===== src/rtl/axi_xbar_pkg.sv =====
// Shared constants for the AXI crossbar slice.
//   ID_W / ADDR_W / LEN_W / SIZE_W : default AxID / AxADDR / AxLEN / AxSIZE widths
//   BURST_W                        : AxBURST width
//   BURST_FIXED / _INCR / _WRAP    : AxBURST encodings
package axi_xbar_pkg;

  localparam int ID_W    = 4;
  localparam int ADDR_W  = 32;
  localparam int LEN_W   = 4;
  localparam int SIZE_W  = 3;
  localparam int BURST_W = 2;

  localparam logic [BURST_W-1:0] BURST_FIXED = 2'b00;
  localparam logic [BURST_W-1:0] BURST_INCR  = 2'b01;
  localparam logic [BURST_W-1:0] BURST_WRAP  = 2'b10;

endpackage


===== src/rtl/axi_ax_fifo_ctrl.sv =====
// ax_fifo_ctrl: pointer / occupancy bookkeeping for axi_ax_fifo.
// Works for any DEPTH >= 2; pointers wrap explicitly at DEPTH-1.
// Ports:
//   ACLK     in   clock, rising edge
//   ARESET   in   synchronous reset, active-high
//   push     in   write one entry at wr_ptr (ignored when full)
//   pop      in   retire the entry at rd_ptr (ignored when empty)
//   wr_ptr   out  next slot to write
//   rd_ptr   out  current head slot
//   count    out  occupancy 0..DEPTH
//   full     out  registered, count == DEPTH
//   empty    out  registered, count == 0
module ax_fifo_ctrl #(
  parameter  int DEPTH = 4,
  localparam int PW    = $clog2(DEPTH),
  localparam int CW    = $clog2(DEPTH + 1)
) (
  input  logic          ACLK,
  input  logic          ARESET,
  input  logic          push,
  input  logic          pop,
  output logic [PW-1:0] wr_ptr,
  output logic [PW-1:0] rd_ptr,
  output logic [CW-1:0] count,
  output logic          full,
  output logic          empty
);

  localparam logic [PW-1:0] PTR_LAST = PW'(DEPTH - 1);
  localparam logic [CW-1:0] DEPTH_C  = CW'(DEPTH);

  logic          push_ok;
  logic          pop_ok;
  logic [PW-1:0] wr_ptr_nxt;
  logic [PW-1:0] rd_ptr_nxt;
  logic [CW-1:0] count_nxt;

  always_comb begin
    push_ok    = push & ~full;
    pop_ok     = pop & ~empty;
    wr_ptr_nxt = wr_ptr;
    rd_ptr_nxt = rd_ptr;
    count_nxt  = count;
    if (push_ok) wr_ptr_nxt = (wr_ptr == PTR_LAST) ? '0 : wr_ptr + PW'(1);
    if (pop_ok)  rd_ptr_nxt = (rd_ptr == PTR_LAST) ? '0 : rd_ptr + PW'(1);
    case ({push_ok, pop_ok})
      2'b10:   count_nxt = count + CW'(1);
      2'b01:   count_nxt = count - CW'(1);
      default: count_nxt = count;
    endcase
  end

  // Flags are registered from the next count so s_ready (= !full) never
  // depends combinationally on this cycle's pop.
  always_ff @(posedge ACLK) begin
    if (ARESET) begin
      wr_ptr <= '0;
      rd_ptr <= '0;
      count  <= '0;
      full   <= 1'b0;
      empty  <= 1'b1;
    end else begin
      wr_ptr <= wr_ptr_nxt;
      rd_ptr <= rd_ptr_nxt;
      count  <= count_nxt;
      full   <= (count_nxt == DEPTH_C);
      empty  <= (count_nxt == '0);
    end
  end

endmodule


===== src/rtl/axi_ax_fifo.sv =====
// axi_ax_fifo: pending-request FIFO for an AXI AR or AW channel, placed
// between a master address port and the crossbar arbiter/decoder.
// Holds up to DEPTH requests (any DEPTH >= 2), in order, payload untouched.
// Optional build macro AX_FIFO_BYPASS_EN: when empty, an incoming request is
// presented on m_* in the same cycle and skips storage if accepted at once.
// Ports:
//   ACLK, ARESET                   clock / synchronous active-high reset
//   s_axid/axaddr/axlen/axsize/axburst, s_valid, s_ready   upstream request
//   m_axid/axaddr/axlen/axsize/axburst, m_valid, m_ready   head request
//   count                          occupancy 0..DEPTH
//   almost_full                    count >= AFULL_THRESH
//   full / empty                   count == DEPTH / count == 0
module axi_ax_fifo
  import axi_xbar_pkg::*;
#(
  parameter  int ID_WIDTH     = ID_W,
  parameter  int ADDR_WIDTH   = ADDR_W,
  parameter  int LEN_WIDTH    = LEN_W,
  parameter  int SIZE_WIDTH   = SIZE_W,
  parameter  int DEPTH        = 4,
  parameter  int AFULL_THRESH = 3,
  localparam int CW           = $clog2(DEPTH + 1)
) (
  input  logic                  ACLK,
  input  logic                  ARESET,
  input  logic [ID_WIDTH-1:0]   s_axid,
  input  logic [ADDR_WIDTH-1:0] s_axaddr,
  input  logic [LEN_WIDTH-1:0]  s_axlen,
  input  logic [SIZE_WIDTH-1:0] s_axsize,
  input  logic [BURST_W-1:0]    s_axburst,
  input  logic                  s_valid,
  output logic                  s_ready,
  output logic [ID_WIDTH-1:0]   m_axid,
  output logic [ADDR_WIDTH-1:0] m_axaddr,
  output logic [LEN_WIDTH-1:0]  m_axlen,
  output logic [SIZE_WIDTH-1:0] m_axsize,
  output logic [BURST_W-1:0]    m_axburst,
  output logic                  m_valid,
  input  logic                  m_ready,
  output logic [CW-1:0]         count,
  output logic                  almost_full,
  output logic                  full,
  output logic                  empty
);

  localparam int            PW   = $clog2(DEPTH);
  localparam int            PLW  = ID_WIDTH + ADDR_WIDTH + LEN_WIDTH + SIZE_WIDTH + BURST_W;
  localparam logic [CW-1:0] AF_C = CW'(AFULL_THRESH);

  logic [PLW-1:0] mem [DEPTH];
  logic [PLW-1:0] wr_data;
  logic [PLW-1:0] head;
  logic [PLW-1:0] m_payload;
  logic [PW-1:0]  wr_ptr;
  logic [PW-1:0]  rd_ptr;
  logic           pass_through;
  logic           push;
  logic           pop;

  assign wr_data = {s_axid, s_axaddr, s_axlen, s_axsize, s_axburst};
  assign head    = mem[rd_ptr];

`ifdef AX_FIFO_BYPASS_EN
  logic bypass;
  assign bypass       = empty & s_valid;
  assign m_valid      = ~empty | s_valid;
  assign m_payload    = bypass ? wr_data : head;
  // Accepted in the same cycle it arrived: neither stored nor counted.
  assign pass_through = bypass & m_ready;
`else
  assign m_valid      = ~empty;
  assign m_payload    = head;
  assign pass_through = 1'b0;
`endif

  assign {m_axid, m_axaddr, m_axlen, m_axsize, m_axburst} = m_payload;

  assign s_ready     = ~full;
  assign push        = s_valid & s_ready & ~pass_through;
  assign pop         = m_valid & m_ready & ~pass_through;
  assign almost_full = (count >= AF_C);

  ax_fifo_ctrl #(.DEPTH(DEPTH)) u_ctrl (
    .ACLK   (ACLK),
    .ARESET (ARESET),
    .push   (push),
    .pop    (pop),
    .wr_ptr (wr_ptr),
    .rd_ptr (rd_ptr),
    .count  (count),
    .full   (full),
    .empty  (empty)
  );

  // Storage is deliberately not reset; only the pointers define validity.
  always_ff @(posedge ACLK) begin
    if (push && !ARESET) mem[wr_ptr] <= wr_data;
  end

endmodule


===== config.mk =====
export PLATFORM = ihp-sg13g2
export DESIGN_NAME = axi_ax_fifo
export DESIGN_NICKNAME = d
export VERILOG_FILES = /design/src/rtl/axi_xbar_pkg.sv /design/src/rtl/axi_ax_fifo_ctrl.sv /design/src/rtl/axi_ax_fifo.sv
export SDC_FILE = /design/constraint.sdc
export NUM_CORES = 1
export LEC_CHECK = 0
export ABC_AREA = 1
export BUFFER_PORTS_ARGS = -buffer_cell sg13g2_buf_4
export CAP_MARGIN = 20
export CORE_MARGIN = 20
export CORE_UTILIZATION = 58
export CTS_CLUSTER_DIAMETER = 40
export DETAILED_ROUTE_END_ITERATION = 16
export PLACE_DENSITY = 0.87
export SLEW_MARGIN = 30
export SYNTH_ARGS = -nofsm -noshare
export SYNTH_HDL_FRONTEND = slang
export SYNTH_SLANG_ARGS = --single-unit

===== constraint.sdc =====
create_clock -name ACLK -period 1 [get_ports ACLK]
set_input_delay 0.05 -clock ACLK [delete_from_list [all_inputs] [get_ports ACLK]]
set_output_delay 0.05 -clock ACLK [all_outputs]
set_load 0.02 [all_outputs]

==> flow_summary.ini, run 1 <==
[cts]
clk_pin_slew_ns = 0.03
cts.path.max_buffers = 3
numCtsBuffers = 49
clock_latency_ns = 0.39
cts.htree.levels = 5
tritoncts = done
clock-root-buffer = buf_8
clock-sinks = 191

[cells_and_area]
finish.utilization = 0.950
multiInputGateArea_sq_mm = 0.00586
n_fill_cell = 428
n_antenna_cell = 0
drive_gt1_frac = 0.313
syn_to_final_growth_pct = 58.9
nets = 1486
final_cell_mix = tiehi, dfrbpq_1, o21ai_1
instances_no_fill = 1436
layout_commonest_cell = tiehi
seq_area_sq_mm = 0.00936

[pwr]
vdd_drop_max_uv = 37100
seqPwrFrac = 0.499
p_sw_frac = 0.275
power_leakage_nw = 443
pwr-share-clk = 0.247
power.internal_mw = 22.1
pwr-share-comb = 0.254
p_per_area_mw_per_mm2 = 1190
p_switching_mw = 8.38

[critical_path]
cp.arrival_ns = 1.67
path_buf_inv = 5
crit_family = buffers and inverters
worstSetupEndpointType = register
path_cells = inv_4 > nand2_2 > nor2_2 > nand3_1 > buf_8 > buf_16 > buf_16 > buf_16 > o21ai_1
crit_path_top_delay_cell = nand3_1
crit_type = register to register
critPathLaunchType = register
r2r_start = u_ctrl.full
r2r_cells = 9
reg2reg_to = mem[0][23]
crit_top_cell = buf_16
slowest_delay_ns = 0.24
crit_fanout = 7
regToRegSetupSlack_ns = -0.46
worst-path-stages = 9
cp_data_required_time_ns = 1.21

[drt]
wl_per_cell_um = 39.9
drt_iter0_drc = 1429
drtPass1Iterations = 5
routed_wl_um = 57300
drc_errors = 0
detailroute.via_count = 10200
viasPerCell = 7.09
detail-route-antenna-nets = 0

[worst_hold_path]
hp-start = s_valid
hold_path_class = input port to register
min_path_cells = 6
min_to = u_ctrl.wr_ptr[0]

[floorplan]
fp-row-count = 43
coreArea_sq_mm = 0.0271
nWellTaps = 0
fp.dieH_um = 207
die_area_sq_mm = 0.0429
design.portCount = 102
die_w_um = 207
start_util = 0.598

[place]
portBuffers = 101
place.gp.congestion = 0.527
dpl.cell_count = 1295
hpwlAfterDp_um = 23300

[run]
cap_violations = 0

[timing]
drv_fanout = 1
rsz0062_at_grt = yes
period_needed_ns = 1.46
hold_viol_final = 0
timing.setup.tns_ns = -46.67
slew_violations = 0
setup_viol = 233
min_period_over_period = 1.46
slew_headroom = 0.903
skew_ns = 0.0109
worst_slew_pin_slew_ns = 0.243
fin_ws_ns = -0.464
timing.fmax_ghz = 0.683

[global_route]
grt_pass1_vias = 8120
grt-ovfl-total = 0
grt_pass1_wl_um = 57600
antenna_found_initial = 0
grt_use_total = 0.117
grt_max_degree = 17

[yosys]
synthDistinctLibCells = 21
syn_avg_cell_area_sq_um = 17.0
synth-seq-cells = 191
netlist_area_sq_mm = 0.0162
yosysWarnings = 1
synth_cells = 951
ys_seq_area_frac = 0.578

[outcome]
status = finished with violations
violations = fanout limit, setup timing
-- cells by family (layout without fill, tap and decap cells) --
logic type | Yosys count | in the layout | synth area share
AOI/OAI and AO/OA | 317 | 317 | 0.183
xor gates and xnor gates | 2 | 2 | 0.00179
buffers and inverters | 130 | 425 | 0.0913
DFF | 191 | 191 | 0.578
other | 1 | 191 | 0.000449
and+or+nand+nor | 310 | 310 | 0.145
-- through the flow --
stage	hold WS [ns]	cell area, sq um	power (mW)	setup WS (ns)
2_1_floorplan	0.196	17600	17.5	0.0199
3_3_place_gp	0.216	19200	19.5	-0.0218
3_5_place_dp	0.223	19200	19.8	-0.0608
4_1_cts	0.0206	22600	27.7	-0.251
5_1_grt	0.0565	25700	31.3	-0.468
6_report	0.0710	25700	30.5	-0.464
-- power by group through the flow --
| stage | combinational (mW) | sequential, mW | clock (mW) |
|---|---|---|---|
| 6_report | 7.77 | 15.2 | 7.53 |
| 5_1_grt | 8.18 | 15.3 | 7.76 |
| 3_3_place_gp | 4.86 | 14.7 | 0 |
| 3_5_place_dp | 5.07 | 14.7 | 0 |
| 4_1_cts | 5.82 | 14.7 | 7.13 |
| 2_1_floorplan | 3.07 | 14.5 | 0 |
-- what timing repair did --
item                                   4_1_cts  5_1_grt
gates resized for setup                    162      294
setup buffers                               16       31
endpoints found under the hold margin      189        0
cloned                                       0        0
setup endpoints to repair                  180      223
pin swaps                                   38       68
hold buffers                                46        0
-- synthesized netlist by cell type --
cell	n	area share
buf_1	23	0.010
nand2_1	268	0.12
inv_2	1	0.00045
nand3_1	11	0.0062
a22oi_1	45	0.030
nor2_1	5	0.0022
buf_2	6	0.0034
nor3_1	4	0.0022
nand2b_1	1	0.00056
nor2_2	2	0.0013
inv_4	1	0.00067
nor2b_1	3	0.0017
inv_1	59	0.020
nand2_2	16	0.011
dfrbpq_1	191	0.58
a21oi_1	92	0.052
xnor2_1	2	0.0018
o21ai_1	180	0.10
tiehi	1	0.00045
buf_8	37	0.054
buf_4	3	0.0027
-- layout make-up --
type	instances	area share
Clock buffer	49	0.0585
Clock inverter	1	0.000212
Inverter	61	0.0136
Multi-Input combinational cell	629	0.228
Sequential cell	191	0.364
Tie cell	191	0.0539
Timing Repair Buffer	314	0.282
-- flip-flops by register name, indices dropped and copies added (netlist names), named ones only --
signal         flops
mem              180
u_ctrl.count       3
u_ctrl.rd_ptr      2
u_ctrl.wr_ptr      2
u_ctrl.empty       1
u_ctrl.full        1
-- tightest hold or removal path, stage by stage --
cell	delay, ns
buf_4	0.07
inv_1	0.03
nor2_1	0.03
nand2_1	0.06
nand2_1	0.08
a21oi_1	0.07
-- routing by layer --
| layer | up-vias | GRT usage | part of all wire | wire (um) |
|---|---|---|---|---|
| Metal2 | 4938 | 0.321 | 0.48 | 27600 |
| Metal4 | 36 | 0.00795 | 0.16 | 8980 |
| Metal5 | - | 0 | 0.0023 | 132 |
| Metal1 | 4119 | - | - | - |
| Metal3 | 1085 | 0.158 | 0.36 | 20600 |
-- how the worst max path moves through the flow --
stage	from	to	slack [ns]
2_1_floorplan	u_ctrl.full	mem[1][25]	0.02
3_3_place_gp	u_ctrl.full	mem[3][15]	-0.02
3_5_place_dp	u_ctrl.full	mem[3][10]	-0.06
4_1_cts	register	m_axlen[0]	-0.25
5_1_grt	u_ctrl.full	mem[0][23]	-0.47
6_report	u_ctrl.full	mem[0][23]	-0.46
Power figures use the tool's default switching activity.
==> run 2, diff against run 1 <==
--- a/config.mk
+++ b/config.mk
@@ -5,7 +5,6 @@
 export SDC_FILE = /design/constraint.sdc
 export NUM_CORES = 1
 export LEC_CHECK = 0
-export ABC_AREA = 1
 export BUFFER_PORTS_ARGS = -buffer_cell sg13g2_buf_4
 export CAP_MARGIN = 20
 export CORE_MARGIN = 20
@@ -13,6 +12,7 @@
 export CTS_CLUSTER_DIAMETER = 40
 export DETAILED_ROUTE_END_ITERATION = 16
 export PLACE_DENSITY = 0.87
+export SKIP_LAST_GASP = 1
 export SLEW_MARGIN = 30
 export SYNTH_ARGS = -nofsm -noshare
 export SYNTH_HDL_FRONTEND = slang
==> flow_summary.ini, run 2 <==
[cells_and_area]
nets = 1004
top_register = mem
syn_to_final_growth_pct = 43.8
largest_reg_flops = 180
largest_registers = mem (180), u_ctrl.count (3)
final_cell_mix = tiehi, dfrbpq_1, mux2_1
n_antenna_cell = 0
design_area_sq_mm = 0.0224
seq_area_sq_mm = 0.00936
multiInputGateArea_sq_mm = 0.00550
n_fill_cell = 635
drive_gt1_frac = 0.247
layout_commonest_cell = tiehi

[pwr]
vdd_drop_max_uv = 12200
p_per_area_mw_per_mm2 = 1180
power_mw = 26.3
power_leakage_nw = 498

[critical_path]
r2r_start = u_ctrl.full
cp.arrival_ns = 1.20
reg2reg_to = mem[2][3]
regToRegSetupSlack_ns = -0.20
critPathLaunchType = register
r2r_cells = 7
worstSetupEndpointType = primary output
crit_fanout = 6
cp_data_required_time_ns = 0.95
crit_type = register to primary output

[floorplan]
die_area_sq_mm = 0.0416
design.portCount = 102
nWellTaps = 0
die_w_um = 204
start_util = 0.600
coreArea_sq_mm = 0.0260
fp.dieH_um = 204
fp-row-count = 42

[timing]
timing.fmax_ghz = 0.802
slew_violations = 0
drv_fanout = 1
period_needed_ns = 1.25
worst_slew_pin_slew_ns = 0.236
min_period_over_period = 1.25
timing.setup.tns_ns = -32.70
setup_viol = 226
rsz0062_at_grt = yes
skew_ns = 0.00368
slew_headroom = 0.906
fin_ws_ns = -0.248
hold_viol_final = 0

[outcome]
violations = fanout limit, setup timing
status = finished with violations

[drt]
drc_errors = 0
routed_wl_um = 33200
detailroute.via_count = 5694
drtPass1Iterations = 4
wl_per_cell_um = 34.7
drt_iter0_drc = 286
detail-route-antenna-nets = 0
viasPerCell = 5.96

[worst_hold_path]
hold_path_class = input port to register
hp-start = m_ready
min_to = u_ctrl.count[1]
min_path_cells = 5

[yosys]
synth-seq-cells = 191
synthDistinctLibCells = 28
ys_seq_area_frac = 0.600
ys.flop_type = dfrbpq_1
post-synth-top-area-cell = dfrbpq_1
yosysWarnings = 1
synth_cells = 505
syn_avg_cell_area_sq_um = 30.9
synth_most_common_cell = dfrbpq_1
netlist_top_cells_count = dfrbpq_1, mux2_1, mux4_1, buf_8, buf_1
synth_area_leaders = dfrbpq_1, mux2_1, mux4_1
netlist_area_sq_mm = 0.0156
synth_top_area_frac = 0.600

[place]
portBuffers = 101
place_area_sq_mm = 0.0187
hpwlAfterDp_um = 20000
place_worst_setup_slack_ns = -0.104
place.gp.congestion = 0.539

[cts]
tritoncts = done
clock-root-buffer = buf_8
clk_pin_slew_ns = 0.03
numCtsBuffers = 49
cts.htree.levels = 5
cts.path.max_buffers = 3
clock-sinks = 191
clock_latency_ns = 0.37

[global_route]
grt-ovfl-total = 0
grt_pass1_vias = 6169
grt_pass1_wl_um = 48200
antenna_found_initial = 0
grt_use_total = 0.103
grt_max_degree = 17

[run]
cap_violations = 0
==> run 2: cell types whose count changed after synthesis, moves of 6 or more <==
cell / before / now
a21oi_1: 92 / 4
buf_1: 23 / 9
nand3_1: 11 / 5
nand2_2: 16 / 0
inv_1: 59 / 6
nand2_1: 268 / 1
o21ai_1: 180 / 3
a22oi_1: 45 / 0
buf_8: 37 / 14
mux4_1: 0 / 45
mux2_1: 0 / 180
==> run 2: metal layers <==
layer,up-vias,GRT usage,routed length (um)
Metal1,2790,-,-
Metal5,-,0,1
Metal2,2737,0.288,19600
Metal4,2,0.000741,1230
Metal3,165,0.139,12300
==> run 2: repair_timing <==
| item | 4_1_cts | 5_1_grt |
|---|---|---|
| setup endpoints to repair | 208 | 232 |
| pin swaps | 2 | 4 |
| endpoints found under the hold margin | 191 | 0 |
| setup buffers | 19 | 12 |
| hold buffers | 46 | 0 |
| gates resized for setup | 60 | 36 |
==> run 2: worst max-delay path by stage <==
stage / startpoint / endpoint / slack, ns
2_1_floorplan: u_ctrl.full / mem[0][0] / 0.01
3_3_place_gp: u_ctrl.full / mem[0][27] / -0.05
3_5_place_dp: u_ctrl.full / mem[3][24] / -0.10
4_1_cts: register / m_axaddr[27] / -0.24
5_1_grt: register / m_axaddr[27] / -0.30
6_report: register / m_axaddr[27] / -0.25
==> run 2: cell families (layout without fill, tap and decap cells) <==
group,count (synthesis),after routing,synth area share
xor gates and xnor gates,5,5,0.00466
buffers and inverters,43,303,0.0467
DFF,191,191,0.600
and+or+nand+nor,30,30,0.0215
muxes,225,225,0.320
other,1,191,0.000466
AOI/OAI and AO/OA,10,10,0.00652
==> run 2: through the flow <==
stage | utilization | hold slack (ns) | cells
2_1_floorplan | - | 0.163 | 695
3_3_place_gp | 0.721 | 0.254 | 828
3_5_place_dp | 0.721 | 0.256 | 828
4_1_cts | 0.845 | 0.00437 | 944
5_1_grt | 0.862 | 0.0862 | 955
6_report | 0.862 | 0.0864 | 955
==> run 2: where the power goes <==
group	total (mW)	switching, mW	internal [mW]
logic	4.84	1.77	3.07
clock network	7.18	2.42	4.76
registers	14.3	0.948	13.4
total	26.3	5.14	21.2
==> run 2: area by class of cell <==
cell class,count,share of cell area
Clock buffer,50,0.0675
Tie cell,191,0.0619
Sequential cell,191,0.418
Timing Repair Buffer,246,0.206
Multi-Input combinational cell,270,0.246
Inverter,6,0.00146
Clock inverter,1,0.000243
==> run 2: worst max-delay path: stages (launching register included) <==
cell      delay, ns
dfrbpq_2       0.25
buf_8          0.12
buf_16         0.09
mux4_1         0.27
buf_8          0.10
==> run 3, diff against run 2 <==
--- a/config.mk
+++ b/config.mk
@@ -11,9 +11,11 @@
 export CORE_UTILIZATION = 58
 export CTS_CLUSTER_DIAMETER = 40
 export DETAILED_ROUTE_END_ITERATION = 16
+export GPL_ROUTABILITY_DRIVEN = 1
 export PLACE_DENSITY = 0.87
 export SKIP_LAST_GASP = 1
 export SLEW_MARGIN = 30
 export SYNTH_ARGS = -nofsm -noshare
 export SYNTH_HDL_FRONTEND = slang
+export SYNTH_HIERARCHICAL = 1
 export SYNTH_SLANG_ARGS = --single-unit
==> flow_summary.ini, run 3 <==
[yosys]
synthDistinctLibCells = 29
synth_top_area_frac = 0.597
synth_cells = 500
netlist_top_cells_count = dfrbpq_1, mux2_1, mux4_1, nor2_1
ys.flop_type = dfrbpq_1
yosysWarnings = 4
ys_seq_area_frac = 0.597
netlist_area_sq_mm = 0.0155
synth_area_leaders = dfrbpq_1, mux2_1, mux4_1
syn_avg_cell_area_sq_um = 31.0
synth-seq-cells = 189
synth_most_common_cell = dfrbpq_1
post-synth-top-area-cell = dfrbpq_1

[cts]
clock_latency_ns = 0.38
clk_pin_slew_ns = 0.03
clock-root-buffer = buf_8
cts.htree.levels = 5
tritoncts = done
numCtsBuffers = 49
cts.path.max_buffers = 3
clock-sinks = 189

[timing]
timing.fmax_ghz = 0.805
fin_hold_ws_ns = 0.153
drv_fanout = 1
min_period_over_period = 1.24
skew_ns = 0.0100
setup_viol = 232
slew_violations = 0
hold_viol_final = 0
timing.setup.tns_ns = -23.09
period_needed_ns = 1.24
fin_ws_ns = -0.242
worst_slew_pin_slew_ns = 0.182
slew_headroom = 0.927
rsz0062_at_grt = yes

[critical_path]
crit_fanout = 6
r2r_start = u_ctrl/full
cp.arrival_ns = 1.19
crit_top_cell = buf_16
crit_type = register to primary output
startpoint = u_ctrl/rd_ptr[0]
critPathLaunchType = register
crit_path_top_delay_cell = mux4_1
path_cells = buf_16 > buf_16 > mux4_1 > buf_8
cp_data_required_time_ns = 0.95
slowest_delay_ns = 0.28
worstSetupEndpointType = primary output

[pwr]
power_mw = 26.1
power.internal_mw = 21.0
pwr-share-comb = 0.168
vdd_drop_max_uv = 15500
p_switching_mw = 5.15
p_sw_frac = 0.197
seqPwrFrac = 0.553
power_leakage_nw = 487
pwr-share-clk = 0.279
p_per_area_mw_per_mm2 = 1160

[cells_and_area]
n_fill_cell = 625
largest_registers = mem (180), u_ctrl/count (3)
layout_commonest_cell = tiehi
largest_reg_flops = 180
final_cell_mix = tiehi, dfrbpq_1, mux2_1
drive_gt1_frac = 0.252
seq_area_sq_mm = 0.00927
instances_no_fill = 948
top_register = mem
finish.utilization = 0.870
n_antenna_cell = 0
syn_to_final_growth_pct = 45.4
nets = 995
multiInputGateArea_sq_mm = 0.00550

[global_route]
grt_pass1_vias = 6275
grt_pass1_wl_um = 48200
antenna_found_initial = 0
grt_use_total = 0.103
grt_max_degree = 17
grt-ovfl-total = 0

[floorplan]
die_w_um = 203
fp.dieH_um = 203
nWellTaps = 0
coreArea_sq_mm = 0.0259
design.portCount = 102
start_util = 0.598
die_area_sq_mm = 0.0414
fp-row-count = 42

[place]
place.gp.congestion = 0.531
portBuffers = 101
dpl.cell_count = 827
hpwlAfterDp_um = 20200

[outcome]
status = finished with violations
violations = fanout limit, setup timing

[drt]
wl_per_cell_um = 37.4
viasPerCell = 6.21
detailroute.via_count = 5887
wl_metal3_um = 13500
drt_iter0_drc = 305
drc_errors = 0
routed_wl_um = 35500
drtPass1Iterations = 4
top_layer = Metal5
wl_metal4_um = 1580
detail-route-antenna-nets = 0
wl_metal2_um = 20400

[worst_hold_path]
hold_path_class = input port to register
hp-start = m_ready

[run]
cap_violations = 0
run 3: cell types whose count changed after synthesis, moves of 3 or more:
cell | before | now
buf_2 | 5 | 1
nand3_1 | 5 | 1
a22oi_1 | 0 | 3
nor2_1 | 6 | 11
nor4_2 | 3 | 0
buf_4 | 5 | 8
buf_1 | 9 | 6
buf_8 | 14 | 8
buf_16 | 4 | 8
run 3: power by group through the flow:
| stage | logic, mW | registers (mW) | clock network, mW |
|---|---|---|---|
| 6_report | 4.38 | 14.4 | 7.29 |
| 5_1_grt | 4.65 | 14.6 | 7.62 |
| 4_1_cts | 4.14 | 14.3 | 7.15 |
| 3_5_place_dp | 3.75 | 14.4 | 0 |
| 3_3_place_gp | 3.65 | 14.2 | 0 |
| 2_1_floorplan | 2.48 | 14.0 | 0 |
run 3: final timing paths:
check | end | slack, ns | cells past startpoint
worst min-delay path | u_ctrl/rd_ptr[0] | 0.15 | 6
worst max-delay path | m_axaddr[12] | -0.24 | 4
worst max register to register | mem[2][21] | -0.14 | 7
worst min register to register | mem[2][35] | 0.32 | 1
run 3: kinds of logic (layout without fill, tap and decap cells):
kind of cell / count (synthesis) / after routing / synth area share
AO/OA/AOI/OAI: 8 / 8 / 0.00526
XOR/XNOR: 6 / 6 / 0.00562
other: 2 / 189 / 0.000937
buffers and inverters: 38 / 299 / 0.0493
flip-flops: 189 / 189 / 0.597
multiplexers: 227 / 227 / 0.324
AND/OR/NAND/NOR: 30 / 30 / 0.0177
run 3: metal layers:
layer | GRT usage | up-vias
Metal1 | - | 2781
Metal2 | 0.278 | 2913
Metal4 | 0.00701 | 2
Metal3 | 0.143 | 191
Metal5 | 0 | -
run 3: worst max-delay path, delay by kind of cell, from the launching register on:
| family | cells | cell delay [ns] |
|---|---|---|
| buffers and inverters | 3 | 0.29 |
| muxes | 1 | 0.28 |
| DFF | 1 | 0.23 |
run 3: layout make-up:
type	count	area share
tie	189	0.0609
inverter	7	0.00201
sequential	189	0.411
multi-input combinational	271	0.244
clock inverter	3	0.000725
timing repair buffer	239	0.214
clock buffer	50	0.0671
run 3: stage by stage:
step / setup WS, ns / cell area [sq um]
floorplan: -0.0130 / 16900
global placement: -0.0618 / 18600
detailed placement: -0.147 / 18600
CTS: -0.228 / 22200
global route: -0.310 / 22500
finish: -0.242 / 22500
run 3: timing repair:
item                                    4_1_cts  5_1_grt
setup buffers                                16        7
endpoints found under the setup margin      224      234
hold buffers                                 46        0
pin swaps                                     6        4
gates resized for setup                      82       32
hold endpoints to repair                    183        0
